The PDK used here is ASAP7 with modified .lib files: the timing, capacitance and power values were changed, while the .lef, .gds and wire RC files are unchanged. All results below are for the modified .lib, and differ from what the original PDK gives.

## src/rtl/fp_mul_sched_if.sv

```systemverilog
// Request, shared-multiplier and response signals of the FP multiply scheduler.
// The scheduler uses the slave modport; the requesters, multiplier and consumer use master.
interface fp_mul_sched_if;
    logic        req0_valid;
    logic        req1_valid;
    logic [31:0] req0_op1;
    logic [31:0] req0_op2;
    logic [31:0] req1_op1;
    logic [31:0] req1_op2;
    logic        req0_ready;
    logic        req1_ready;
    logic        mul_start;
    logic [31:0] mul_op1;
    logic [31:0] mul_op2;
    logic [31:0] mul_result;
    logic        mul_done;
    logic        mul_overflow;
    logic        resp_valid;
    logic        resp_id;
    logic [31:0] resp_result;
    logic        resp_overflow;
    logic        resp_timeout;
    logic        resp_ready;

    modport master (
        output req0_valid, req1_valid, req0_op1, req0_op2, req1_op1, req1_op2,
        output mul_result, mul_done, mul_overflow, resp_ready,
        input  req0_ready, req1_ready, mul_start, mul_op1, mul_op2,
        input  resp_valid, resp_id, resp_result, resp_overflow, resp_timeout
    );

    modport slave (
        input  req0_valid, req1_valid, req0_op1, req0_op2, req1_op1, req1_op2,
        input  mul_result, mul_done, mul_overflow, resp_ready,
        output req0_ready, req1_ready, mul_start, mul_op1, mul_op2,
        output resp_valid, resp_id, resp_result, resp_overflow, resp_timeout
    );
endinterface

```

## src/rtl/fp_mul_sched.sv

```systemverilog
// Round-robin scheduler sharing one FP multiplier between two requesters,
// one operation in flight, with a WAIT-state timeout on the multiplier.
module fp_mul_sched #(
    parameter int unsigned TIMEOUT = 16
) (
    input logic          clk,
    input logic          rst,
    fp_mul_sched_if.slave bus
);
    typedef enum logic [1:0] {IDLE, ISSUE, WAIT, RESP} state_t;

    localparam logic [7:0] CNT_LAST = 8'(TIMEOUT - 1);

    state_t      state_q, state_d;
    logic        last_q, last_d;
    logic [7:0]  cnt_q, cnt_d;
    logic        mul_start_q, mul_start_d;
    logic [31:0] mul_op1_q, mul_op1_d;
    logic [31:0] mul_op2_q, mul_op2_d;
    logic        resp_valid_q, resp_valid_d;
    logic        resp_id_q, resp_id_d;
    logic [31:0] resp_result_q, resp_result_d;
    logic        resp_overflow_q, resp_overflow_d;
    logic        resp_timeout_q, resp_timeout_d;
    logic        grant0, grant1;

    // Tie goes to whichever requester was not served last; ready is held low while reset is asserted.
    always_comb begin
        grant0 = (state_q == IDLE) && !rst && bus.req0_valid && (!bus.req1_valid || last_q);
        grant1 = (state_q == IDLE) && !rst && bus.req1_valid && !grant0;
    end

    always_comb begin
        state_d         = state_q;
        last_d          = last_q;
        cnt_d           = cnt_q;
        mul_start_d     = 1'b0;
        mul_op1_d       = mul_op1_q;
        mul_op2_d       = mul_op2_q;
        resp_valid_d    = resp_valid_q;
        resp_id_d       = resp_id_q;
        resp_result_d   = resp_result_q;
        resp_overflow_d = resp_overflow_q;
        resp_timeout_d  = resp_timeout_q;
        case (state_q)
            IDLE: begin
                if (grant0 || grant1) begin
                    state_d     = ISSUE;
                    mul_start_d = 1'b1;
                    mul_op1_d   = grant1 ? bus.req1_op1 : bus.req0_op1;
                    mul_op2_d   = grant1 ? bus.req1_op2 : bus.req0_op2;
                    resp_id_d   = grant1;
                    last_d      = grant1;
                end
            end
            ISSUE: begin
                cnt_d   = 8'd0;
                state_d = WAIT;
            end
            WAIT: begin
                if (bus.mul_done) begin
                    resp_result_d   = bus.mul_result;
                    resp_overflow_d = bus.mul_overflow;
                    resp_timeout_d  = 1'b0;
                    resp_valid_d    = 1'b1;
                    state_d         = RESP;
                end else if (cnt_q == CNT_LAST) begin
                    resp_result_d   = 32'd0;
                    resp_overflow_d = 1'b0;
                    resp_timeout_d  = 1'b1;
                    resp_valid_d    = 1'b1;
                    state_d         = RESP;
                end else begin
                    cnt_d = cnt_q + 8'd1;
                end
            end
            RESP: begin
                if (bus.resp_ready) begin
                    resp_valid_d = 1'b0;
                    state_d      = IDLE;
                end
            end
            default: state_d = IDLE;
        endcase
    end

    always_ff @(posedge clk or posedge rst) begin
        if (rst) begin
            state_q         <= IDLE;
            last_q          <= 1'b1;
            cnt_q           <= 8'd0;
            mul_start_q     <= 1'b0;
            mul_op1_q       <= 32'd0;
            mul_op2_q       <= 32'd0;
            resp_valid_q    <= 1'b0;
            resp_id_q       <= 1'b0;
            resp_result_q   <= 32'd0;
            resp_overflow_q <= 1'b0;
            resp_timeout_q  <= 1'b0;
        end else begin
            state_q         <= state_d;
            last_q          <= last_d;
            cnt_q           <= cnt_d;
            mul_start_q     <= mul_start_d;
            mul_op1_q       <= mul_op1_d;
            mul_op2_q       <= mul_op2_d;
            resp_valid_q    <= resp_valid_d;
            resp_id_q       <= resp_id_d;
            resp_result_q   <= resp_result_d;
            resp_overflow_q <= resp_overflow_d;
            resp_timeout_q  <= resp_timeout_d;
        end
    end

    assign bus.req0_ready    = grant0;
    assign bus.req1_ready    = grant1;
    assign bus.mul_start     = mul_start_q;
    assign bus.mul_op1       = mul_op1_q;
    assign bus.mul_op2       = mul_op2_q;
    assign bus.resp_valid    = resp_valid_q;
    assign bus.resp_id       = resp_id_q;
    assign bus.resp_result   = resp_result_q;
    assign bus.resp_overflow = resp_overflow_q;
    assign bus.resp_timeout  = resp_timeout_q;
endmodule

```

## src/flat_wrapper.sv

```systemverilog
// flat-port wrapper written by rule: the top's interface ports become plain ports
module fp_mul_sched_flat 
#(
    parameter int unsigned TIMEOUT = 16
)
  (clk, rst, bus_req0_valid, bus_req1_valid, bus_req0_op1, bus_req0_op2, bus_req1_op1, bus_req1_op2, bus_mul_result, bus_mul_done, bus_mul_overflow, bus_resp_ready, bus_req0_ready, bus_req1_ready, bus_mul_start, bus_mul_op1, bus_mul_op2, bus_resp_valid, bus_resp_id, bus_resp_result, bus_resp_overflow, bus_resp_timeout);
  fp_mul_sched_if bus_i ();
  input logic clk;
  input logic rst;
  input wire logic [$bits(bus_i.req0_valid)-1:0] bus_req0_valid;
  input wire logic [$bits(bus_i.req1_valid)-1:0] bus_req1_valid;
  input wire logic [$bits(bus_i.req0_op1)-1:0] bus_req0_op1;
  input wire logic [$bits(bus_i.req0_op2)-1:0] bus_req0_op2;
  input wire logic [$bits(bus_i.req1_op1)-1:0] bus_req1_op1;
  input wire logic [$bits(bus_i.req1_op2)-1:0] bus_req1_op2;
  input wire logic [$bits(bus_i.mul_result)-1:0] bus_mul_result;
  input wire logic [$bits(bus_i.mul_done)-1:0] bus_mul_done;
  input wire logic [$bits(bus_i.mul_overflow)-1:0] bus_mul_overflow;
  input wire logic [$bits(bus_i.resp_ready)-1:0] bus_resp_ready;
  output wire logic [$bits(bus_i.req0_ready)-1:0] bus_req0_ready;
  output wire logic [$bits(bus_i.req1_ready)-1:0] bus_req1_ready;
  output wire logic [$bits(bus_i.mul_start)-1:0] bus_mul_start;
  output wire logic [$bits(bus_i.mul_op1)-1:0] bus_mul_op1;
  output wire logic [$bits(bus_i.mul_op2)-1:0] bus_mul_op2;
  output wire logic [$bits(bus_i.resp_valid)-1:0] bus_resp_valid;
  output wire logic [$bits(bus_i.resp_id)-1:0] bus_resp_id;
  output wire logic [$bits(bus_i.resp_result)-1:0] bus_resp_result;
  output wire logic [$bits(bus_i.resp_overflow)-1:0] bus_resp_overflow;
  output wire logic [$bits(bus_i.resp_timeout)-1:0] bus_resp_timeout;
  assign bus_i.req0_valid = bus_req0_valid;
  assign bus_i.req1_valid = bus_req1_valid;
  assign bus_i.req0_op1 = bus_req0_op1;
  assign bus_i.req0_op2 = bus_req0_op2;
  assign bus_i.req1_op1 = bus_req1_op1;
  assign bus_i.req1_op2 = bus_req1_op2;
  assign bus_i.mul_result = bus_mul_result;
  assign bus_i.mul_done = bus_mul_done;
  assign bus_i.mul_overflow = bus_mul_overflow;
  assign bus_i.resp_ready = bus_resp_ready;
  assign bus_req0_ready = bus_i.req0_ready;
  assign bus_req1_ready = bus_i.req1_ready;
  assign bus_mul_start = bus_i.mul_start;
  assign bus_mul_op1 = bus_i.mul_op1;
  assign bus_mul_op2 = bus_i.mul_op2;
  assign bus_resp_valid = bus_i.resp_valid;
  assign bus_resp_id = bus_i.resp_id;
  assign bus_resp_result = bus_i.resp_result;
  assign bus_resp_overflow = bus_i.resp_overflow;
  assign bus_resp_timeout = bus_i.resp_timeout;
  fp_mul_sched #(.TIMEOUT(TIMEOUT)) u_core (.clk(clk), .rst(rst), .bus(bus_i));
endmodule
```

## config.mk

```make
export PLATFORM = asap7
export DESIGN_NAME = fp_mul_sched_flat
export DESIGN_NICKNAME = d
export VERILOG_FILES = /design/src/rtl/fp_mul_sched_if.sv /design/src/rtl/fp_mul_sched.sv /design/src/flat_wrapper.sv
export SDC_FILE = /design/constraint.sdc
export NUM_CORES = 1
export LEC_CHECK = 0
export BUFFER_PORTS_ARGS = -buffer_cell BUFx4_ASAP7_75t_R
export CORE_MARGIN = 3
export CORE_UTILIZATION = 35
export CORNER = WC
export CTS_CLUSTER_DIAMETER = 5
export DETAILED_ROUTE_END_ITERATION = 8
export PLACE_DENSITY = 0.67
export SLEW_MARGIN = 20
export SYNTH_ARGS = -nofsm -noshare
export SYNTH_HDL_FRONTEND = slang
export SYNTH_SLANG_ARGS = --single-unit
export WC_NLDM_LIB_FILES = /design/modified/asap7sc7p5t_AO_RVT_SS_nldm_211120.lib /design/modified/asap7sc7p5t_INVBUF_RVT_SS_nldm_220122.lib /design/modified/asap7sc7p5t_OA_RVT_SS_nldm_211120.lib /design/modified/asap7sc7p5t_SIMPLE_RVT_SS_nldm_211120.lib /design/modified/asap7sc7p5t_SEQ_RVT_SS_nldm_220123.lib
```

## constraint.sdc

```tcl
# times in ps, capacitances in fF
create_clock -name clk -period 1295 [get_ports clk]
set_input_delay 388.5 -clock clk [delete_from_list [all_inputs] [get_ports clk]]
set_output_delay 388.5 -clock clk [all_outputs]
set_load 5 [all_outputs]
```

## asap7_excerpts/config.mk

```make
# Some lines of asap7/config.mk
# A value set with ?= is a default, which the design's own settings replace.
export DONT_USE_CELLS          = *x1p*_ASAP7* *xp*_ASAP7*
export DONT_USE_CELLS          += SDF* ICG*
export IO_PLACER_H             ?= M4
export IO_PLACER_V             ?= M5
export PLACE_DENSITY ?= 0.60
export MIN_ROUTING_LAYER       ?= M2
export MIN_CLK_ROUTING_LAYER   ?= M4
export MAX_ROUTING_LAYER       ?= M7
```

## asap7_excerpts/tech.lef

```lef
# Some lines of asap7/lef/asap7_tech_1x_201209.lef
LAYER M2
  TYPE ROUTING ;
  DIRECTION HORIZONTAL ;
  WIDTH 0.018 ;
  PITCH 0.045 0.036 ;
END M2
LAYER M3
  TYPE ROUTING ;
  DIRECTION VERTICAL ;
  PITCH 0.036 ;
  WIDTH 0.018 ;
END M3
LAYER M4
  TYPE ROUTING ;
  DIRECTION HORIZONTAL ;
  PITCH 0.048 ;
  WIDTH 0.024 ;
END M4
LAYER M5
  TYPE ROUTING ;
  DIRECTION VERTICAL ;
  PITCH 0.048 ;
  WIDTH 0.024 ;
END M5
LAYER M6
  TYPE ROUTING ;
  DIRECTION HORIZONTAL ;
  PITCH 0.064 ;
  WIDTH 0.032 ;
END M6
LAYER M7
  TYPE ROUTING ;
  DIRECTION VERTICAL ;
  PITCH 0.064 ;
  WIDTH 0.032 ;
  TYPE ROUTING ;
  DIRECTION VERTICAL ;
END M7
# Some lines of asap7/lef/asap7sc7p5t_28_R_1x_220121a.lef
SITE asap7sc7p5t
  CLASS CORE ;
  SIZE 0.054 BY 0.270 ;
END asap7sc7p5t
```

## asap7_excerpts/setRC.tcl

```tcl
# Some lines of asap7/setRC.tcl
# Resistance in kohm and capacitance in fF, per um of wire. Final timing uses extracted values instead.
set_layer_rc -layer M2 -resistance 4.62311E-02 -capacitance 1.84542E-01
set_layer_rc -layer M3 -resistance 3.63251E-02 -capacitance 1.53955E-01
set_layer_rc -layer M4 -resistance 2.03083E-02 -capacitance 1.89434E-01
set_layer_rc -layer M5 -resistance 1.93005E-02 -capacitance 1.71593E-01
set_layer_rc -layer M6 -resistance 1.18619E-02 -capacitance 1.76146E-01
set_layer_rc -layer M7 -resistance 1.25311E-02 -capacitance 1.47030E-01
set_wire_rc -signal -resistance 3.23151E-02 -capacitance 1.73323E-01
set_wire_rc -clock -resistance 5.13971E-02 -capacitance 1.44549E-01
```

## asap7_excerpts/modified/cells.lib

```liberty
/* modified .lib: these are not the original PDK's values */
/* Excerpt of the modified library that the flow read. It holds, for a selection of cell families,
   the type with the most instances after synthesis (run 1). Some cells of the worst setup path
   after layout (run 1) are included. Some of that path's arcs have their delay table, with only the
   index points near the path's slews and loads. Further tables are examples, with their first few
   index points only. Units and nominal conditions, the same in each file, are given once.
   Everything else is left out. */
/* /design/modified/asap7sc7p5t_AO_RVT_SS_nldm_211120.lib (modified) */
library (asap7sc7p5t_AO_RVT_SS_nldm_211120) {
  delay_model : table_lookup;
  capacitive_load_unit (1,ff);
  leakage_power_unit : "1pW";
  time_unit : "1ps";
  voltage_unit : "1V";
  input_threshold_pct_fall : 50;
  input_threshold_pct_rise : 50;
  nom_voltage : 0.63;
  output_threshold_pct_fall : 50;
  output_threshold_pct_rise : 50;
  slew_lower_threshold_pct_fall : 10;
  slew_lower_threshold_pct_rise : 10;
  slew_upper_threshold_pct_fall : 90;
  slew_upper_threshold_pct_rise : 90;
  lu_table_template (delay_template_7x7_x1) {
    variable_1 : input_net_transition;
    variable_2 : total_output_net_capacitance;
  }
  power_lut_template (power_template_7x7_x1) {
    variable_1 : input_transition_time;
    variable_2 : total_output_net_capacitance;
  }
  cell (AO32x1_ASAP7_75t_R) {
    area : 0.11664;
    leakage_power () {
      value : 2003.33;
    }
    pin (Y) {
      direction : output;
      function : "(A1 * A2 * A3) + (B1 * B2)";
      timing () {
        related_pin : "A1";
        timing_sense : positive_unate;
        timing_type : combinational;
        cell_rise (delay_template_7x7_x1) {
          index_1 ("5, 10, 20");
          index_2 ("0.72, 1.44");
          values ( \
            "23.0213, 27.2053", \
            "23.9897, 28.1845", \
            "26.1672, 30.3535" \
          );
        }
      }
      internal_power () {
        related_pin : "B2";
        when : "(!A1 * !A2 * !A3 * B1)";
        rise_power (power_template_7x7_x1) {
          index_1 ("5, 10");
          index_2 ("0.72, 1.44");
          values ( \
            "0.0515089, 0.0530982", \
            "0.0506309, 0.0522864" \
          );
        }
      }
    }
    pin (A1) {
      direction : input;
      capacitance : 0.396931;
    }
    pin (A2) {
      direction : input;
      capacitance : 0.325426;
    }
    pin (A3) {
      direction : input;
      capacitance : 0.366481;
    }
    pin (B1) {
      direction : input;
      capacitance : 0.353083;
    }
    pin (B2) {
      direction : input;
      capacitance : 0.31713;
    }
  }
}
/* /design/modified/asap7sc7p5t_INVBUF_RVT_SS_nldm_220122.lib (modified) */
library (asap7sc7p5t_INVBUF_RVT_SS_nldm_211120) {
  lu_table_template (delay_template_7x7_x1) {
    variable_1 : input_net_transition;
    variable_2 : total_output_net_capacitance;
  }
  power_lut_template (power_template_7x7_x1) {
    variable_1 : input_transition_time;
    variable_2 : total_output_net_capacitance;
  }
  cell (BUFx2_ASAP7_75t_R) {
    area : 0.0729;
    leakage_power () {
      value : 2036.77;
    }
    pin (Y) {
      direction : output;
      function : "A";
    }
    pin (A) {
      direction : input;
      capacitance : 0.420395;
    }
  }
  cell (BUFx3_ASAP7_75t_R) {
    area : 0.08748;
    pin (Y) {
      direction : output;
      function : "A";
      timing () {
        related_pin : "A";
        timing_sense : positive_unate;
        timing_type : combinational;
        cell_rise (delay_template_7x7_x1) {
          index_1 ("5, 10, 20, 40");
          index_2 ("23.04, 46.08, 92.16");
          values ( \
            "45.8918, 78.4562, 143.473", \
            "47.0641, 79.6336, 144.654", \
            "49.521, 82.0934, 147.117", \
            "53.9712, 86.5524, 151.582" \
          );
        }
      }
    }
    pin (A) {
      direction : input;
      capacitance : 0.487797;
    }
  }
  cell (BUFx4_ASAP7_75t_R) {
    area : 0.10206;
    pin (Y) {
      direction : output;
      function : "A";
      timing () {
        related_pin : "A";
        timing_sense : positive_unate;
        timing_type : combinational;
        cell_rise (delay_template_7x7_x1) {
          index_1 ("10, 20");
          index_2 ("2.88, 5.76");
          values ( \
            "23.2604, 27.2153", \
            "25.6595, 29.6051" \
          );
        }
        cell_fall (delay_template_7x7_x1) {
          index_1 ("5, 10, 20");
          index_2 ("2.88, 5.76");
          values ( \
            "26.2376, 29.9021", \
            "27.2905, 30.9533", \
            "29.6, 33.2695" \
          );
        }
      }
    }
    pin (A) {
      direction : input;
      capacitance : 0.42445;
    }
  }
  cell (INVx1_ASAP7_75t_R) {
    area : 0.04374;
    leakage_power () {
      value : 919.305;
    }
    pin (Y) {
      direction : output;
      function : "!A";
      internal_power () {
        related_pin : "A";
        rise_power (power_template_7x7_x1) {
          index_1 ("5, 10");
          index_2 ("0.72, 1.44, 2.88");
          values ( \
            "0.0632797, 0.0642566, 0.0649511", \
            "0.0614708, 0.0628632, 0.0636818" \
          );
        }
      }
    }
    pin (A) {
      direction : input;
      capacitance : 0.567191;
    }
  }
  cell (INVx3_ASAP7_75t_R) {
    area : 0.0729;
    pin (Y) {
      direction : output;
      function : "!A";
      timing () {
        related_pin : "A";
        timing_sense : negative_unate;
        timing_type : combinational;
        cell_rise (delay_template_7x7_x1) {
          index_1 ("5, 10, 20, 40");
          index_2 ("1.44, 2.88");
          values ( \
            "5.3712, 7.54467", \
            "6.54738, 8.70114", \
            "8.60377, 11.2192", \
            "11.3384, 14.9733" \
          );
        }
      }
    }
    pin (A) {
      direction : input;
      capacitance : 1.60933;
    }
  }
}
/* /design/modified/asap7sc7p5t_OA_RVT_SS_nldm_211120.lib (modified) */
library (asap7sc7p5t_OA_RVT_SS_nldm_211120) {
  lu_table_template (delay_template_7x7_x1) {
    variable_1 : input_net_transition;
    variable_2 : total_output_net_capacitance;
  }
  cell (OAI21x1_ASAP7_75t_R) {
    area : 0.11664;
    leakage_power () {
      value : 3455.67;
    }
    pin (Y) {
      direction : output;
      function : "(!A1 * !A2) + (!B)";
      timing () {
        related_pin : "A1";
        timing_sense : negative_unate;
        timing_type : combinational;
        cell_rise (delay_template_7x7_x1) {
          index_1 ("5, 10");
          index_2 ("0.72, 1.44");
          values ( \
            "11.3341, 14.8412", \
            "12.3922, 15.8827" \
          );
        }
      }
    }
    pin (A1) {
      direction : input;
      capacitance : 1.1105;
    }
    pin (A2) {
      direction : input;
      capacitance : 0.944316;
    }
    pin (B) {
      direction : input;
      capacitance : 1.26096;
    }
  }
}
/* /design/modified/asap7sc7p5t_SIMPLE_RVT_SS_nldm_211120.lib (modified) */
library (asap7sc7p5t_SIMPLE_RVT_SS_nldm_211120) {
  lu_table_template (delay_template_7x7_x1) {
    variable_1 : input_net_transition;
    variable_2 : total_output_net_capacitance;
  }
  cell (AND2x2_ASAP7_75t_R) {
    area : 0.08748;
    leakage_power () {
      value : 4878.27;
    }
    pin (Y) {
      direction : output;
      function : "(A * B)";
      timing () {
        related_pin : "A";
        timing_sense : positive_unate;
        timing_type : combinational;
        cell_rise (delay_template_7x7_x1) {
          index_1 ("40, 80, 160");
          index_2 ("1.44, 2.88");
          values ( \
            "30.9181, 35.5577", \
            "37.1661, 42.0154", \
            "46.0265, 51.0973" \
          );
        }
      }
    }
    pin (A) {
      direction : input;
      capacitance : 0.478821;
    }
    pin (B) {
      direction : input;
      capacitance : 0.524715;
    }
  }
  cell (AND3x1_ASAP7_75t_R) {
    area : 0.08748;
    pin (Y) {
      direction : output;
      function : "(A * B * C)";
      timing () {
        related_pin : "A";
        timing_sense : positive_unate;
        timing_type : combinational;
        cell_rise (delay_template_7x7_x1) {
          index_1 ("5, 10, 20, 40");
          index_2 ("0.72, 1.44");
          values ( \
            "26.8613, 31.7477", \
            "27.8752, 32.7329", \
            "30.1994, 35.0713", \
            "35.0634, 39.92" \
          );
        }
      }
    }
    pin (A) {
      direction : input;
      capacitance : 0.587075;
    }
    pin (B) {
      direction : input;
      capacitance : 0.546912;
    }
    pin (C) {
      direction : input;
      capacitance : 0.546067;
    }
  }
  cell (NAND2x1_ASAP7_75t_R) {
    area : 0.08748;
    leakage_power () {
      value : 2192.78;
    }
    pin (Y) {
      direction : output;
      function : "(!A) + (!B)";
      timing () {
        related_pin : "A";
        timing_sense : negative_unate;
        timing_type : combinational;
        cell_rise (delay_template_7x7_x1) {
          index_1 ("5, 10, 20");
          index_2 ("0.72, 1.44, 2.88");
          values ( \
            "9.35964, 12.3275, 18.138", \
            "10.3877, 13.381, 19.2157", \
            "12.5998, 15.5749, 21.4098" \
          );
        }
      }
    }
    pin (A) {
      direction : input;
      capacitance : 1.15612;
    }
    pin (B) {
      direction : input;
      capacitance : 1.15556;
    }
  }
  cell (NOR2x1_ASAP7_75t_R) {
    area : 0.08748;
    leakage_power () {
      value : 1758.29;
    }
    pin (Y) {
      direction : output;
      function : "(!A * !B)";
      timing () {
        related_pin : "A";
        timing_sense : negative_unate;
        timing_type : combinational;
        cell_rise (delay_template_7x7_x1) {
          index_1 ("5, 10, 20");
          index_2 ("0.72, 1.44");
          values ( \
            "15.3392, 20.4543", \
            "17.1345, 22.2875", \
            "20.2424, 25.434" \
          );
        }
      }
    }
    pin (A) {
      direction : input;
      capacitance : 0.930803;
    }
    pin (B) {
      direction : input;
      capacitance : 0.946097;
    }
  }
  cell (OR3x1_ASAP7_75t_R) {
    area : 0.08748;
    leakage_power () {
      value : 2848.12;
    }
    pin (Y) {
      direction : output;
      function : "(A) + (B) + (C)";
      timing () {
        related_pin : "A";
        timing_sense : positive_unate;
        timing_type : combinational;
        cell_rise (delay_template_7x7_x1) {
          index_1 ("5, 10");
          index_2 ("0.72, 1.44");
          values ( \
            "13.4756, 16.8894", \
            "14.6972, 18.1278" \
          );
        }
      }
    }
    pin (A) {
      direction : input;
      capacitance : 0.554671;
    }
    pin (B) {
      direction : input;
      capacitance : 0.516012;
    }
    pin (C) {
      direction : input;
      capacitance : 0.516538;
    }
  }
  cell (TIEHIx1_ASAP7_75t_R) {
    area : 0.04374;
    leakage_power () {
      value : 1.50093;
    }
    pin (H) {
      direction : output;
      function : "1";
    }
  }
  cell (XOR2x2_ASAP7_75t_R) {
    area : 0.16038;
    leakage_power () {
      value : 3587.77;
    }
    pin (Y) {
      direction : output;
      function : "(A * !B) + (!A * B)";
      timing () {
        related_pin : "A";
        timing_sense : positive_unate;
        timing_type : combinational;
        when : "!B";
        cell_rise (delay_template_7x7_x1) {
          index_1 ("5, 10");
          index_2 ("1.44, 2.88");
          values ( \
            "28.509, 33.7784", \
            "29.7661, 35.0243" \
          );
        }
      }
    }
    pin (A) {
      direction : input;
      capacitance : 0.855728;
    }
    pin (B) {
      direction : input;
      capacitance : 0.910168;
    }
  }
}
/* /design/modified/asap7sc7p5t_SEQ_RVT_SS_nldm_220123.lib (modified) */
library (asap7sc7p5t_SEQ_RVT_SS_nldm_220123) {
  lu_table_template (delay_template_7x7) {
    variable_1 : input_net_transition;
    variable_2 : total_output_net_capacitance;
  }
  power_lut_template (passive_power_template_7x1) {
    variable_1 : input_transition_time;
  }
  cell (DFFASRHQNx1_ASAP7_75t_R) {
    area : 0.37908;
    leakage_power () {
      value : 9130.01;
    }
    pin (QN) {
      direction : output;
      function : "IQN";
      timing () {
        related_pin : "CLK";
        timing_sense : non_unate;
        timing_type : rising_edge;
        cell_rise (delay_template_7x7) {
          index_1 ("5, 10, 20");
          index_2 ("0.72, 1.44, 2.88");
          values ( \
            "61.083, 67.6689, 78.5898", \
            "62.575, 69.1729, 80.0905", \
            "65.5868, 72.191, 83.1101" \
          );
        }
      }
    }
    pin (CLK) {
      direction : input;
      capacitance : 0.390584;
      internal_power () {
        when : "(!D * !RESETN * !SETN * !QN)";
        rise_power (passive_power_template_7x1) {
          index_1 ("5, 10");
          values ( \
            "0.159201, 0.158022" \
          );
        }
      }
    }
    pin (D) {
      direction : input;
      capacitance : 0.47503;
    }
    pin (RESETN) {
      direction : input;
      capacitance : 0.633622;
    }
    pin (SETN) {
      direction : input;
      capacitance : 0.923769;
    }
    ff (IQN,IQNN) {
      clear : "!SETN";
      clocked_on : "CLK";
      next_state : "!D";
      preset : "!RESETN";
    }
  }
}
```

Results with the modified .lib:
# Word-level counts from Yosys, hierarchy flattened
# Index checks and enable logic that the tools add are counted.
# word_totals
register_bits,112
in_bits,167
out_inout_bits,103
wordCells,61
# op_classes
n_addsub,1
n_eq_ne,9
muxes,21
n_reduce_logical,19
# ops
operator,count
$mux W32,4
$mux W8,2
$pmux W8 S2,1
$reduce_and A3 Y1,3
$add A8 B1 Y8 const B,1
$eq A8 B4 Y1 const B,1
$mux W1,8
$mux W2,4
$ne A2 B2 Y1 const B,4
$pmux W2 S4,1
$reduce_bool A2 Y1,3
$logic_and A1 B1 Y1,5
$eq A2 B2 Y1 const B,2
$reduce_and A2 Y1,2
$logic_not A1 Y1,3
$ne A3 B2 Y1 const B,1
$eq A2 B1 Y1 const B,1
$logic_not A2 Y1,1
$logic_or A1 B1 Y1,2
$pmux W1 S2,1

# Depth between registers and ports, before layout
# Gate-level depths: netlist (run 1).
# depth
ltp_word,9
depth_mapped,7

# Worst setup path before layout (run 1)
# OpenSTA, ideal clock, no wires.
# synth_path
kind,input-to-output
start,input port rst
end,output port bus_req0_ready
arrival_ps,891.1
slack_ps,15.4
path_stages,4
path_buffers,2
cell_sequence,INVx1 AND4x1 BUFx2 BUFx3
# synth_between
elab_chain_len,4
# synth_rtl
element,line_no,source
"start, declared",flat_wrapper.sv:9,input logic rst;
$logic_not A1 Y1,fp_mul_sched.sv:29,grant0 = (state_q == IDLE) && !rst && bus.req0_valid && (!bus.req1_valid || last_q);
$logic_and A1 B1 Y1 (3 in series),fp_mul_sched.sv:29,
"end, declared",flat_wrapper.sv:20,output wire logic [$bits(bus_i.req0_ready)-1:0] bus_req0_ready;
# No other way between the ends.

# Worst setup path after layout (run 1)
# layout_path
start,input port rst
end,output port bus_req1_ready
# layout_between
elab_chain_len,6
# layout_rtl
element,line_no,source
$logic_not A1 Y1 *,"fp_mul_sched.sv:29, fp_mul_sched.sv:30",
$logic_and A1 B1 Y1 *,"fp_mul_sched.sv:29, fp_mul_sched.sv:30",
$logic_and A1 B1 Y1 (2 in series),fp_mul_sched.sv:29,
$logic_not A1 Y1,fp_mul_sched.sv:30,grant1 = (state_q == IDLE) && !rst && bus.req1_valid && !grant0;
$logic_and A1 B1 Y1 *,fp_mul_sched.sv:30,
"end, declared",flat_wrapper.sv:21,output wire logic [$bits(bus_i.req1_ready)-1:0] bus_req1_ready;
# Mark *: on every way between the ends. The rest lies on a longest branch, timed or not.

# Use of the excerpt's cells after synthesis (run 1)
# synth_cells_by_type
cell,count,area_um2
INVx1,115,5.030
DFFASRHQNx1,112,42.457
AO32x1,97,11.314
BUFx2,60,4.374
BUFx3,14,1.225
OR3x1,10,0.875
OAI21x1,9,1.050
AND2x2,5,0.437
AND3x1,5,0.437
NAND2x1,5,0.437
NOR2x1,2,0.175
XOR2x2,1,0.160
TIEHIx1,1,0.044
other types (14),86,8.281
total,522,76.297

# Worst setup path after layout (run 1), arc by arc
# Loads are pin plus wire capacitance. Wire resistance can move a delay away from a plain table lookup.
# layout_path_start
kind,input-to-output
input_arrival_ps,388.5
# layout_arcs
cell,arc,edge_in_out,wire_delay_in_ps,in_slew_ps,fanout,load_fF,cell_delay_ps
BUFx4,A to Y,fall to fall,0.2,0.7,2,2.78,25.1
INVx3,A to Y,fall to rise,0.5,13.5,3,2.71,9.1
AND3x1,A to Y,rise to rise,0.4,11.9,1,0.51,26.9
BUFx3,A to Y,rise to rise,0.0,14.0,67,37.09,57.8
AND2x2,A to Y,rise to rise,1.0,134.0,1,0.55,40.1
BUFx4,A to Y,rise to rise,0.0,14.4,1,5.59,27.6
# layout_path_end
arrival_ps,578.2
required_time_ps,906.5
slack_ps,328.3

Results with the modified .lib:
==> results of run 1 <==
[layout make-up]
class / instances / area share [%]
clock inverter: 6 / 1.085
clock buffer: 10 / 1.245
sequential: 112 / 39.00
tap: 106 / 2.839
multi-input combinational: 218 / 21.01
tie: 112 / 4.500
inverter: 115 / 4.647
timing repair buffer: 274 / 25.67
[power by group through the flow]
| stage | clock (mW) | combinational (mW) | sequential (mW) |
|---|---|---|---|
| after global placement | 0 | 0.191 | 0.111 |
| after CTS | 0.0379 | 0.192 | 0.110 |
| after floorplan | 0 | 0.146 | 0.108 |
| final | 0.0370 | 0.189 | 0.110 |
| after detailed placement | 0 | 0.192 | 0.112 |
| after global routing | 0.0403 | 0.201 | 0.112 |
[layer usage]
| layer | up-vias | part of all wire, % |
|---|---|---|
| M1 | 2313 | - |
| M2 | 3455 | 33 |
| M3 | 500 | 34 |
| M4 | 162 | 21 |
| M5 | 4 | 12 |
| M6 | 0 | 0 |
| M7 | - | 0 |
[kinds of logic after synthesis]
| kind of cell | after synthesis | synth area share (%) |
|---|---|---|
| xor gates and xnor gates | 1 | 0.2102 |
| buffers and inverters | 191 | 14.31 |
| DFF | 112 | 55.65 |
| other | 1 | 0.05733 |
| and+or+nand+nor | 36 | 4.567 |
| AOI/OAI and AO/OA | 181 | 25.21 |
[stage by stage]
stage	hold WS, ps	power (mW)	setup slack (ps)
2_1_floorplan	61.92	0.2543	15.37
3_3_place_gp	64.60	0.3022	321.5
3_5_place_dp	65.34	0.3033	322.6
4_1_cts	64.94	0.3403	321.5
5_1_grt	67.78	0.3529	321.2
6_report	63.88	0.3357	328.3
[state kept, by name (all words and copies together) (netlist names)]
name / flops
u_core.bus.resp_timeout: 1
u_core.bus.resp_result: 32
u_core.bus.mul_start: 1
u_core.cnt_q: 8
u_core.bus.resp_overflow: 1
u_core.last_q: 1
u_core.bus.resp_id: 1
u_core.state_q: 2
u_core.bus.mul_op2: 32
u_core.bus.mul_op1: 32
u_core.bus.resp_valid: 1
[worst max path at each step]
stage / start / to / depth (start not counted)
6_report: rst / bus_req1_ready / 6
5_1_grt: rst / bus_req1_ready / 6
4_1_cts: rst / bus_req1_ready / 6
3_5_place_dp: rst / bus_req1_ready / 6
3_3_place_gp: rst / bus_req1_ready / 6
2_1_floorplan: rst / bus_req0_ready / 4
[cells in the final DEF, fill, tap and decap left out, types with 2 or more instances in the layout]
cell                      instances
AO21x1_ASAP7_75t_R               66
OA21x2_ASAP7_75t_R                3
BUFx3_ASAP7_75t_R                 4
AOI21x1_ASAP7_75t_R               2
AND2x2_ASAP7_75t_R                5
AO32x1_ASAP7_75t_R               97
OAI21x1_ASAP7_75t_R               9
INVx1_ASAP7_75t_R               114
NAND2x1_ASAP7_75t_R               5
TIEHIx1_ASAP7_75t_R             112
AND3x1_ASAP7_75t_R                5
CKINVDCx5p33_ASAP7_75t_R          2
AOI22x1_ASAP7_75t_R               2
BUFx4_ASAP7_75t_R               278
OR3x1_ASAP7_75t_R                10
INVx3_ASAP7_75t_R                 2
OR4x1_ASAP7_75t_R                 2
AND4x1_ASAP7_75t_R                2
NOR2x1_ASAP7_75t_R                2
DFFASRHQNx1_ASAP7_75t_R         112
==> run_results.csv, run 1 <==
group,metric,value,unit
run_status,status,"complete, no violations",
grt,globalRouteTotalUtil,7.091,%
sta,tns,0,ps
power,swShare,49.45,%
yosys,postSynthAreaPerCell,0.1462,µm²
grt,grt_first_pass_wirelength,3.730,mm
yosys,mappedNetlistArea,76.30,µm²
grt,globalRoutem4Util,7.349,%
route,wl_m3,905,µm
final_layout,ff_latch_area,42.46,µm²
cts,clock_latency,61,ps
sta,slew_headroom,27.77,%
power,power_leakage,1590,nW
grt,global_route.usage.m3,9.771,%
worst_hold_path,hold-path-cell-count,1,
yosys,most_used_standard_cell_by_instance_count_after_synthesis,"INVx1_ASAP7_75t_R",
cts,post-cts-setup-buffers,0,
sta,finClkSkew,5.952,ps
place,io_buffer_count,269,
sta,hold_violations,0,
route,drt-m2-wl,863,µm
route,detail-route-antenna-nets,0,
setup_path,reg2reg_depth,4,
setup_path,critical_path.reg2reg.startpoint,"u_core.cnt_q[0]",
route,remaining_drc_errors,0,
route,routedWlPerCell,2.769,µm
grt,pin_count_of_the_biggest_net_entering_global_routing,113,
setup_path,cell_breakdown_of_the_critical_path,"BUFx4, INVx3, AND3x1, BUFx3, AND2x2, BUFx4",
setup_path,critical_register_to_register_path_endpoint,"u_core.bus.resp_result[17]",
setup_path,max_stage_delay,58,ps
final_layout,fillers,1122,
place,dpl.hpwl,2.018,mm
sta,final-setup-viol-count,0,
yosys,ff_latch_count_synth,112,
final_layout,synthToLayoutAreaGrowth,42.69,%
setup_path,crit_buf_inv,4,
setup_path,critPathMostFrequentCell,"BUFx4_ASAP7_75t_R",
final_layout,non_filler_cell_area_final,108.9,µm²
cts,clockBufferDepth,2,
route,finalWirelength,2.639,mm
sta,timing_worst_slew_pin_value,231.1,ps
route,detailroute.wirelength.m4,554,µm
route,drt_pre_antenna_iters,4,
worst_hold_path,startpoint_of_the_tightest_hold_check_path,"u_core.bus.resp_valid",
grt,global_route.overflow_total,0,
cts,clock-root-buffer,"BUFx4_ASAP7_75t_R",
sta,max_clock_freq,1034,MHz
power,clock_power_share,11.0,%
final_layout,antenna_cells_inserted,0,
sta,rsz0062_at_grt,"false",
grt,m2_usage,14.01,%
place,placedCellCount,937,
grt,top_usage_layer,"M2",
final_layout,utilization,51.80,%
run,max_cap_viol_count,0,
route,detailed_route_iter0_violations,251,
cts,clkTransAtPathRegs,33,ps
yosys,share_of_the_yosys_chip_area_belonging_to_registers,55.65,%
yosys,synth_async_sr_flop_share,100.0,%
setup_path,critPathLaunchType,"input port",
cts,cts_buf_count,9,
yosys,ys_warn_count,1,
route,routed_via_density,6.751,
cts,postCtsHoldBufs,0,
final_layout,multi_input_area,22.88,µm²
floorplanning,initial_core_util,36.30,%
cts,cts-htree-levels,3,
setup_path,worst_path_max_delay_cell,"BUFx3_ASAP7_75t_R",
yosys,synth_top_cell_area_share,55.65,%
final_layout,nets,1009,
power,powerDensity,3084,mW/mm²
setup_path,required,907,ps
worst_hold_path,hold_class,"reg2reg",
sta,drv_slew,0,
power,share_seq_of_total_power,32.8,%
place,gp_congestion,0.5334,
grt,number_of_global_route_vias_before_repair,5799,
setup_path,path_class,"in2out",
route,via_count,6434,
sta,timing.final.crit_share,74.65,%
floorplanning,chipHeight,20.76,µm
yosys,top_cells_by_area_in_the_synthesized_netlist,"DFFASRHQNx1_ASAP7_75t_R, AO32x1_ASAP7_75t_R, AO21x1_ASAP7_75t_R",
worst_hold_path,worstHoldEndpoint,"u_core.bus.resp_valid",
power,worst_ir_drop_vdd,0.9496,mV
power,internal_power,0.1681,mW
yosys,synth_flop_cell,"DFFASRHQNx1_ASAP7_75t_R",
floorplanning,row_count,53,
cts,cts.sinks,112,
sta,timing.final.crit_period,966.7,ps
setup_path,critPathTopFamily,"buffers and inverters",
yosys,yosys-top-cells-count,"INVx1_ASAP7_75t_R, DFFASRHQNx1_ASAP7_75t_R, AO32x1_ASAP7_75t_R, AO21x1_ASAP7_75t_R, BUFx2_ASAP7_75t_R",
cts,cts_tree,"built",
cts,ctsResizeCount,0,
floorplanning,die_w,20.76,µm
setup_path,r2r_setup_slack,900,ps
setup_path,critical_path_arrival,578,ps
setup_path,timing.critical_path.fanout_max,67,
power,share_comb_of_total_power,56.2,%
yosys,netlist_instances,522,
place,placement.cell_area,106.3,µm²
floorplanning,core_area,210.2,µm²
final_layout,finish.cell_count_without_fillers,953,
setup_path,timing.critical_path.to_type,"primary output",
final_layout,final_layout_size_suffix_gt1_share,35.89,%
floorplanning,floorplan.io_pins,270,
power,p_sw,0.1660,mW
yosys,largest_area_contributor_in_the_netlist,"DFFASRHQNx1_ASAP7_75t_R",
yosys,ys_types,27,
floorplanning,die_area,431.1,µm²
Power figures use the tool's default switching activity.
==> run 2, diff against run 1 <==
==> constraint.sdc (replaced) <==
# times in ps, capacitances in fF
create_clock -name clk -period 900 [get_ports clk]
set_input_delay 270 -clock clk [delete_from_list [all_inputs] [get_ports clk]]
set_output_delay 270 -clock clk [all_outputs]
set_load 5 [all_outputs]
Results with the modified .lib:
==> run 2 against run 1 <==
  * Non-clock buffer count unchanged
  * Clock skew decreased by 1.3 ps
  * Power rose by 43%
  * Via count is 1.1% lower
  * Routed wire length is 0.76% lower
  * Setup slack got worse by 86 ps
  * Die area unchanged
  * Count of clock-buffer cells in the layout rose by 1
  * Flip-flop and latch count is the same
  * Cell count unchanged
  * Largest cell class unchanged
==> run_results.csv, run 2 (synthesis results as in run 1) <==
group,metric,value,unit
sta,timing_worst_slew_pin_value,240.6,ps
sta,timing.final.crit_period,657.8,ps
final_layout,layout_common_cells,"BUFx4_ASAP7_75t_R, INVx1_ASAP7_75t_R, DFFASRHQNx1_ASAP7_75t_R, TIEHIx1_ASAP7_75t_R, AO32x1_ASAP7_75t_R",
sta,drv_slew,0,
sta,rsz0062_at_grt,"false",
floorplanning,row_count,53,
setup_path,critPathMostFrequentCell,"BUFx4_ASAP7_75t_R",
grt,global_route.overflow_total,0,
floorplanning,die_area,431.1,µm²
cts,clock-root-buffer,"BUFx4_ASAP7_75t_R",
sta,slew_headroom,24.80,%
setup_path,path_class,"in2out",
cts,clock_latency,61,ps
grt,grt_first_pass_wirelength,3.723,mm
setup_path,cell_breakdown_of_the_critical_path,"BUFx4, INVx3, AND3x1, AND2x2, BUFx4",
place,io_buffer_count,269,
cts,clockBufferDepth,2,
final_layout,finish.cell_count_without_fillers,953,
route,detailroute.wirelength.m4,552,µm
final_layout,antenna_cells_inserted,0,
setup_path,r2r_setup_slack,499,ps
route,detail-route-antenna-nets,0,
sta,max_clock_freq,1520,MHz
grt,number_of_global_route_vias_before_repair,5825,
route,routedWlPerCell,2.748,µm
cts,cts_tree,"built",
power,swShare,49.27,%
route,remaining_drc_errors,0,
cts,ctsResizeCount,0,
power,internal_power,0.2421,mW
cts,postCtsHoldBufs,0,
cts,post-cts-setup-buffers,0,
cts,cts-htree-levels,3,
route,via_count,6366,
worst_hold_path,worstHoldEndpoint,"u_core.bus.resp_timeout",
sta,fin_ws,242.3,ps
route,drt-m2-wl,807,µm
run_status,status,"complete, no violations",
setup_path,critical_path_arrival,388,ps
setup_path,timing.critical_path.to_type,"primary output",
worst_hold_path,startpoint_of_the_tightest_hold_check_path,"u_core.bus.resp_timeout",
setup_path,timing.critical_path.fanout_max,3,
sta,tns,0,ps
sta,timing.final.crit_share,73.08,%
setup_path,critPathLaunchType,"input port",
power,clock_power_share,10.8,%
power,powerDensity,4429,mW/mm²
cts,cts.sinks,112,
floorplanning,chipHeight,20.76,µm
cts,cts_buf_count,9,
place,gp_congestion,0.5489,
setup_path,max_stage_delay,31,ps
grt,globalRouteTotalUtil,7.065,%
floorplanning,die_w,20.76,µm
grt,pin_count_of_the_biggest_net_entering_global_routing,113,
power,p_sw,0.2367,mW
final_layout,fillers,1075,
setup_path,reg2reg_depth,4,
sta,finClkSkew,4.695,ps
sta,final-setup-viol-count,0,
place,placedCellCount,937,
worst_hold_path,hold_class,"reg2reg",
route,detailed_route_iter0_violations,190,
power,share_seq_of_total_power,32.9,%
setup_path,required,630,ps
setup_path,critical_path.reg2reg.startpoint,"u_core.cnt_q[0]",
place,dpl.hpwl,2.018,mm
worst_hold_path,hold-path-cell-count,1,
cts,clkTransAtPathRegs,32,ps
run,max_cap_viol_count,0,
route,wl_m3,917,µm
final_layout,nets,1009,
floorplanning,floorplan.io_pins,270,
final_layout,non_filler_cell_area_final,108.5,µm²
power,worst_ir_drop_vdd,1.243,mV
setup_path,worst_path_max_delay_cell,"AND3x1_ASAP7_75t_R",
floorplanning,core_area,210.2,µm²
final_layout,synthToLayoutAreaGrowth,42.17,%
final_layout,final_layout_size_suffix_gt1_share,35.89,%
route,drt_pre_antenna_iters,4,
setup_path,critical_register_to_register_path_endpoint,"u_core.bus.resp_result[12]",
final_layout,most_common_cell_after_layout_fill_and_taps_aside,"BUFx4_ASAP7_75t_R",
route,finalWirelength,2.619,mm
power,power_leakage,1589,nW
route,top_signal_layer_used,"M5",
place,placement.cell_area,106.3,µm²
route,routed_via_density,6.680,
floorplanning,initial_core_util,36.30,%
place,dp_worst_setup_slack,241.9,ps
power,share_comb_of_total_power,56.3,%
sta,hold_violations,0,
==> run 2: worst max path at each step <==
stage	from	to	slack [ps]	depth (start not counted)
after CTS	rst	bus_req1_ready	241	5
final	rst	bus_req1_ready	242	5
after detailed placement	rst	bus_req1_ready	242	5
after global routing	rst	bus_req1_ready	238	5
after floorplan	rst	bus_req1_ready	54	4
after global placement	rst	bus_req1_ready	243	5
==> run 2: power by group through the flow <==
stage / clock (mW) / combinational [mW] / sequential, mW
after floorplan: 0 / 0.210 / 0.155
after global placement: 0 / 0.274 / 0.160
after detailed placement: 0 / 0.275 / 0.160
after CTS: 0.0534 / 0.275 / 0.158
after global routing: 0.0562 / 0.287 / 0.161
final: 0.0517 / 0.271 / 0.158
==> run 2: through the flow <==
stage               utilization (%)  total power, mW  hold WS [ps]
global route                  51.61           0.5041         67.19
CTS                           51.61           0.4869         65.32
floorplan                         -           0.3652         61.92
finish                        51.61           0.4804         64.54
global placement              50.59           0.4338         65.06
detailed placement            50.59           0.4350         65.21
==> run 2: worst max-delay path, delay by kind of cell <==
family	cells	cell delay, ps
AND/OR/NAND/NOR	2	56
buffers and inverters	3	60
==> run 2: metal layers <==
layer | vias to the layer above | track usage (%)
M1 | 2313 | -
M2 | 3336 | 13.16
M3 | 544 | 10.12
M4 | 173 | 6.964
M5 | 0 | 5.713
M6 | 0 | 0
M7 | - | 0
==> run 2: layout make-up <==
cell class / instances / area [µm²] / area share (%)
Inverter: 115 / 5.059 / 4.664
Clock inverter: 5 / 0.7144 / 0.6586
Tap cell: 106 / 3.091 / 2.849
Timing Repair Buffer: 274 / 27.95 / 25.77
Clock buffer: 11 / 1.429 / 1.317
Sequential cell: 112 / 42.46 / 39.14
Multi-Input combinational cell: 218 / 22.88 / 21.09
Tie cell: 112 / 4.899 / 4.516
==> run 3, diff against run 2 <==
--- a/config.mk
+++ b/config.mk
@@ -5,6 +5,7 @@
 export SDC_FILE = /design/constraint.sdc
 export NUM_CORES = 1
 export LEC_CHECK = 0
+export ABC_AREA = 1
 export BUFFER_PORTS_ARGS = -buffer_cell BUFx4_ASAP7_75t_R
 export CORE_MARGIN = 3
 export CORE_UTILIZATION = 35
==> constraint.sdc (replaced) <==
# times in ps, capacitances in fF
create_clock -name clk -period 570 [get_ports clk]
set_input_delay 171 -clock clk [delete_from_list [all_inputs] [get_ports clk]]
set_output_delay 171 -clock clk [all_outputs]
set_load 5 [all_outputs]
Results with the modified .lib:
==> run 3 against run 2 <==
  * Routed wire length grew 6.4%
  * Clock power up 48%
  * Largest power group unchanged
  * Power is 86% higher
  * Flip-flop and latch count unchanged
  * Via count grew 4.7%
  * Cell count rose by 13%
  * Critical path depth increased by 2
==> run_results.csv, run 3 <==
group,metric,value,unit
route,detailroute.wirelength.m4,362,µm
power,worst_ir_drop_vdd,2.931,mV
yosys,yosys-top-cells-count,"INVx1_ASAP7_75t_R, DFFASRHQNx1_ASAP7_75t_R, NAND2x1_ASAP7_75t_R, NAND3x1_ASAP7_75t_R, AOI22x1_ASAP7_75t_R",
power,power_leakage,1875,nW
sta,final-setup-viol-count,0,
route,finalWirelength,2.786,mm
setup_path,required,399,ps
final_layout,fillers,1270,
yosys,ys_types,25,
place,io_buffer_count,269,
final_layout,antenna_cells_inserted,0,
setup_path,critPathTopFamily,"buffers and inverters",
sta,max_clock_freq,2077,MHz
final_layout,non_filler_cell_area_final,126.4,µm²
final_layout,layout_common_cells,"BUFx4_ASAP7_75t_R, INVx1_ASAP7_75t_R, DFFASRHQNx1_ASAP7_75t_R, TIEHIx1_ASAP7_75t_R, NAND2x1_ASAP7_75t_R",
cts,post-cts-setup-buffers,0,
yosys,top_cells_by_area_in_the_synthesized_netlist,"DFFASRHQNx1_ASAP7_75t_R, NAND3x1_ASAP7_75t_R, AOI22x1_ASAP7_75t_R",
grt,pin_count_of_the_biggest_net_entering_global_routing,113,
cts,cts_buf_count,9,
route,remaining_drc_errors,0,
sta,tns,0,ps
yosys,most_used_standard_cell_by_instance_count_after_synthesis,"INVx1_ASAP7_75t_R",
final_layout,nets,1125,
floorplanning,die_area,485.9,µm²
route,detail-route-antenna-nets,0,
sta,slew_headroom,12.40,%
setup_path,r2r_setup_slack,199,ps
place,placement.cell_area,122.9,µm²
yosys,largest_area_contributor_in_the_netlist,"DFFASRHQNx1_ASAP7_75t_R",
route,routedWlPerCell,2.582,µm
final_layout,most_common_cell_after_layout_fill_and_taps_aside,"BUFx4_ASAP7_75t_R",
grt,globalRouteTotalUtil,6.764,%
route,detailed_route_iter0_violations,146,
sta,rsz0062_at_grt,"false",
yosys,synth_flop_cell,"DFFASRHQNx1_ASAP7_75t_R",
yosys,synth_top_cell_area_share,47.13,%
grt,grt_first_pass_wirelength,3.996,mm
setup_path,timing.critical_path.to_type,"primary output",
power,powerDensity,7082,mW/mm²
route,via_count,6665,
setup_path,critPathLaunchType,"input port",
power,totalPowerFinal,0.8951,mW
yosys,synth_async_sr_flop_share,100.0,%
worst_hold_path,hold_class,"reg2reg",
setup_path,cell_breakdown_of_the_critical_path,"BUFx4, INVx1, AO21x1, INVx1, OR3x1, INVx3, BUFx4",
setup_path,timing.critical_path.fanout_max,3,
floorplanning,floorplan.io_pins,270,
setup_path,worst_path_max_delay_cell,"OR3x1_ASAP7_75t_R",
yosys,ff_latch_count_synth,112,
place,gp_congestion,0.5110,
floorplanning,row_count,58,
floorplanning,initial_core_util,35.99,%
grt,number_of_global_route_vias_before_repair,6333,
floorplanning,core_area,250.3,µm²
setup_path,max_stage_delay,38,ps
yosys,postSynthAreaPerCell,0.1517,µm²
grt,global_route.overflow_total,0,
final_layout,synthToLayoutAreaGrowth,40.28,%
sta,finClkSkew,5.488,ps
cts,clock_latency,62,ps
place,dpl.hpwl,2.176,mm
worst_hold_path,startpoint_of_the_tightest_hold_check_path,"u_core.bus.resp_result[21]",
setup_path,crit_buf_inv,5,
final_layout,final_layout_size_suffix_gt1_share,32.71,%
sta,drv_slew,0,
setup_path,critical_path.reg2reg.startpoint,"u_core.state_q[0]",
floorplanning,chipHeight,22.04,µm
cts,cts-htree-levels,3,
setup_path,path_class,"in2out",
sta,hold_violations,0,
route,top_signal_layer_used,"M5",
route,drt-m2-wl,851,µm
setup_path,critical_path.startpoint,"bus_req0_valid",
setup_path,critical_path_arrival,310,ps
floorplanning,die_w,22.04,µm
sta,timing.final.crit_share,84.46,%
route,drt_pre_antenna_iters,3,
run_status,status,"complete, no violations",
cts,clockBufferDepth,2,
yosys,mappedNetlistArea,90.09,µm²
sta,timing.final.crit_period,481.4,ps
yosys,share_of_the_yosys_chip_area_belonging_to_registers,47.13,%
cts,clock-root-buffer,"BUFx4_ASAP7_75t_R",
cts,clkTransAtPathRegs,32,ps
cts,postCtsHoldBufs,0,
yosys,ys_warn_count,1,
cts,ctsResizeCount,0,
route,routed_via_density,6.177,
route,wl_m3,1.088,mm
yosys,netlist_instances,594,
run,max_cap_viol_count,0,
cts,cts.sinks,112,
cts,cts_tree,"built",
sta,timing_worst_slew_pin_value,280.3,ps
==> run 3: changes by cell type after synthesis, moves of 7 or more <==
cell,before,now
AOI22x1_ASAP7_75t_R,2,64
BUFx4f_ASAP7_75t_R,0,7
NAND3x1_ASAP7_75t_R,0,66
INVx1_ASAP7_75t_R,115,156
OAI22x1_ASAP7_75t_R,0,36
AO32x1_ASAP7_75t_R,97,0
AO21x1_ASAP7_75t_R,66,3
BUFx2_ASAP7_75t_R,60,10
NAND2x1_ASAP7_75t_R,5,79
==> run 3: where the power goes <==
group,switching (mW),internal (mW)
Sequential,0.0444,0.230
Clock,0.0599,0.0166
Combinational,0.386,0.157
==> run 3: final cells by class <==
class                   instances  area (µm²)  share of cell area (%)
flip-flops and latches        112       42.46                   33.59
multi-input cells             283       36.60                   28.96
repair buffers                281       30.14                   23.85
inverters                     159       7.086                   5.607
tie cells                     112       4.899                   3.876
well taps                     116       3.383                   2.677
clock buffers                  10       1.035                  0.8191
clock inverters                 6      0.7873                  0.6230
==> run 3: layer usage <==
| layer | global-route usage, % | up-vias |
|---|---|---|
| M1 | - | 2499 |
| M2 | 12.33 | 3515 |
| M3 | 11.08 | 425 |
| M4 | 4.018 | 226 |
| M5 | 6.626 | 0 |
| M6 | 0 | 0 |
| M7 | 0 | - |
==> run 3: per-stage QoR <==
step,setup slack [ps],hold WS [ps],util (%),instances
2_1_floorplan,4.958,62.63,-,705
6_report,88.56,63.57,50.49,1079
4_1_cts,86.29,64.33,49.84,1075
3_5_place_dp,86.18,64.40,49.11,1059
5_1_grt,82.39,66.01,50.49,1079
3_3_place_gp,85.91,64.24,49.11,1059
==> run 3: path summary, 6_finish.rpt <==
check / depth (start not counted) / endpoint
hold / removal: 1 / u_core.bus.resp_result[21]
max in group asynchronous: 3 / u_core.last_q
setup reg to reg: 9 / u_core.bus.mul_op2[15]
setup / recovery: 7 / bus_req1_ready
hold reg to reg: 1 / u_core.bus.resp_result[21]
min in group asynchronous: 3 / u_core.bus.mul_op1[8]
==> run 3: worst reg2reg max path, stage by stage (launching register included) <==
cell	delay [ps]
DFFASRHQNx1_ASAP7_75t_R	107
NAND2x1_ASAP7_75t_R	28
INVx2_ASAP7_75t_R	12
NAND2x1_ASAP7_75t_R	18
OR3x1_ASAP7_75t_R	30
BUFx6f_ASAP7_75t_R	32
BUFx16f_ASAP7_75t_R	33
BUFx24_ASAP7_75t_R	43
NAND3x1_ASAP7_75t_R	33
NAND2x1_ASAP7_75t_R	12
==> run 3: logic make-up (layout without fill, tap and decap cells) <==
group,after synthesis,count (layout),synth area share (%)
XOR/XNOR,3,3,0.5341
flip-flops,112,112,47.13
other,1,112,0.04855
AND/OR/NAND/NOR,156,156,20.81
buffers and inverters,198,456,12.20
AO/OA/AOI/OAI,124,124,19.27
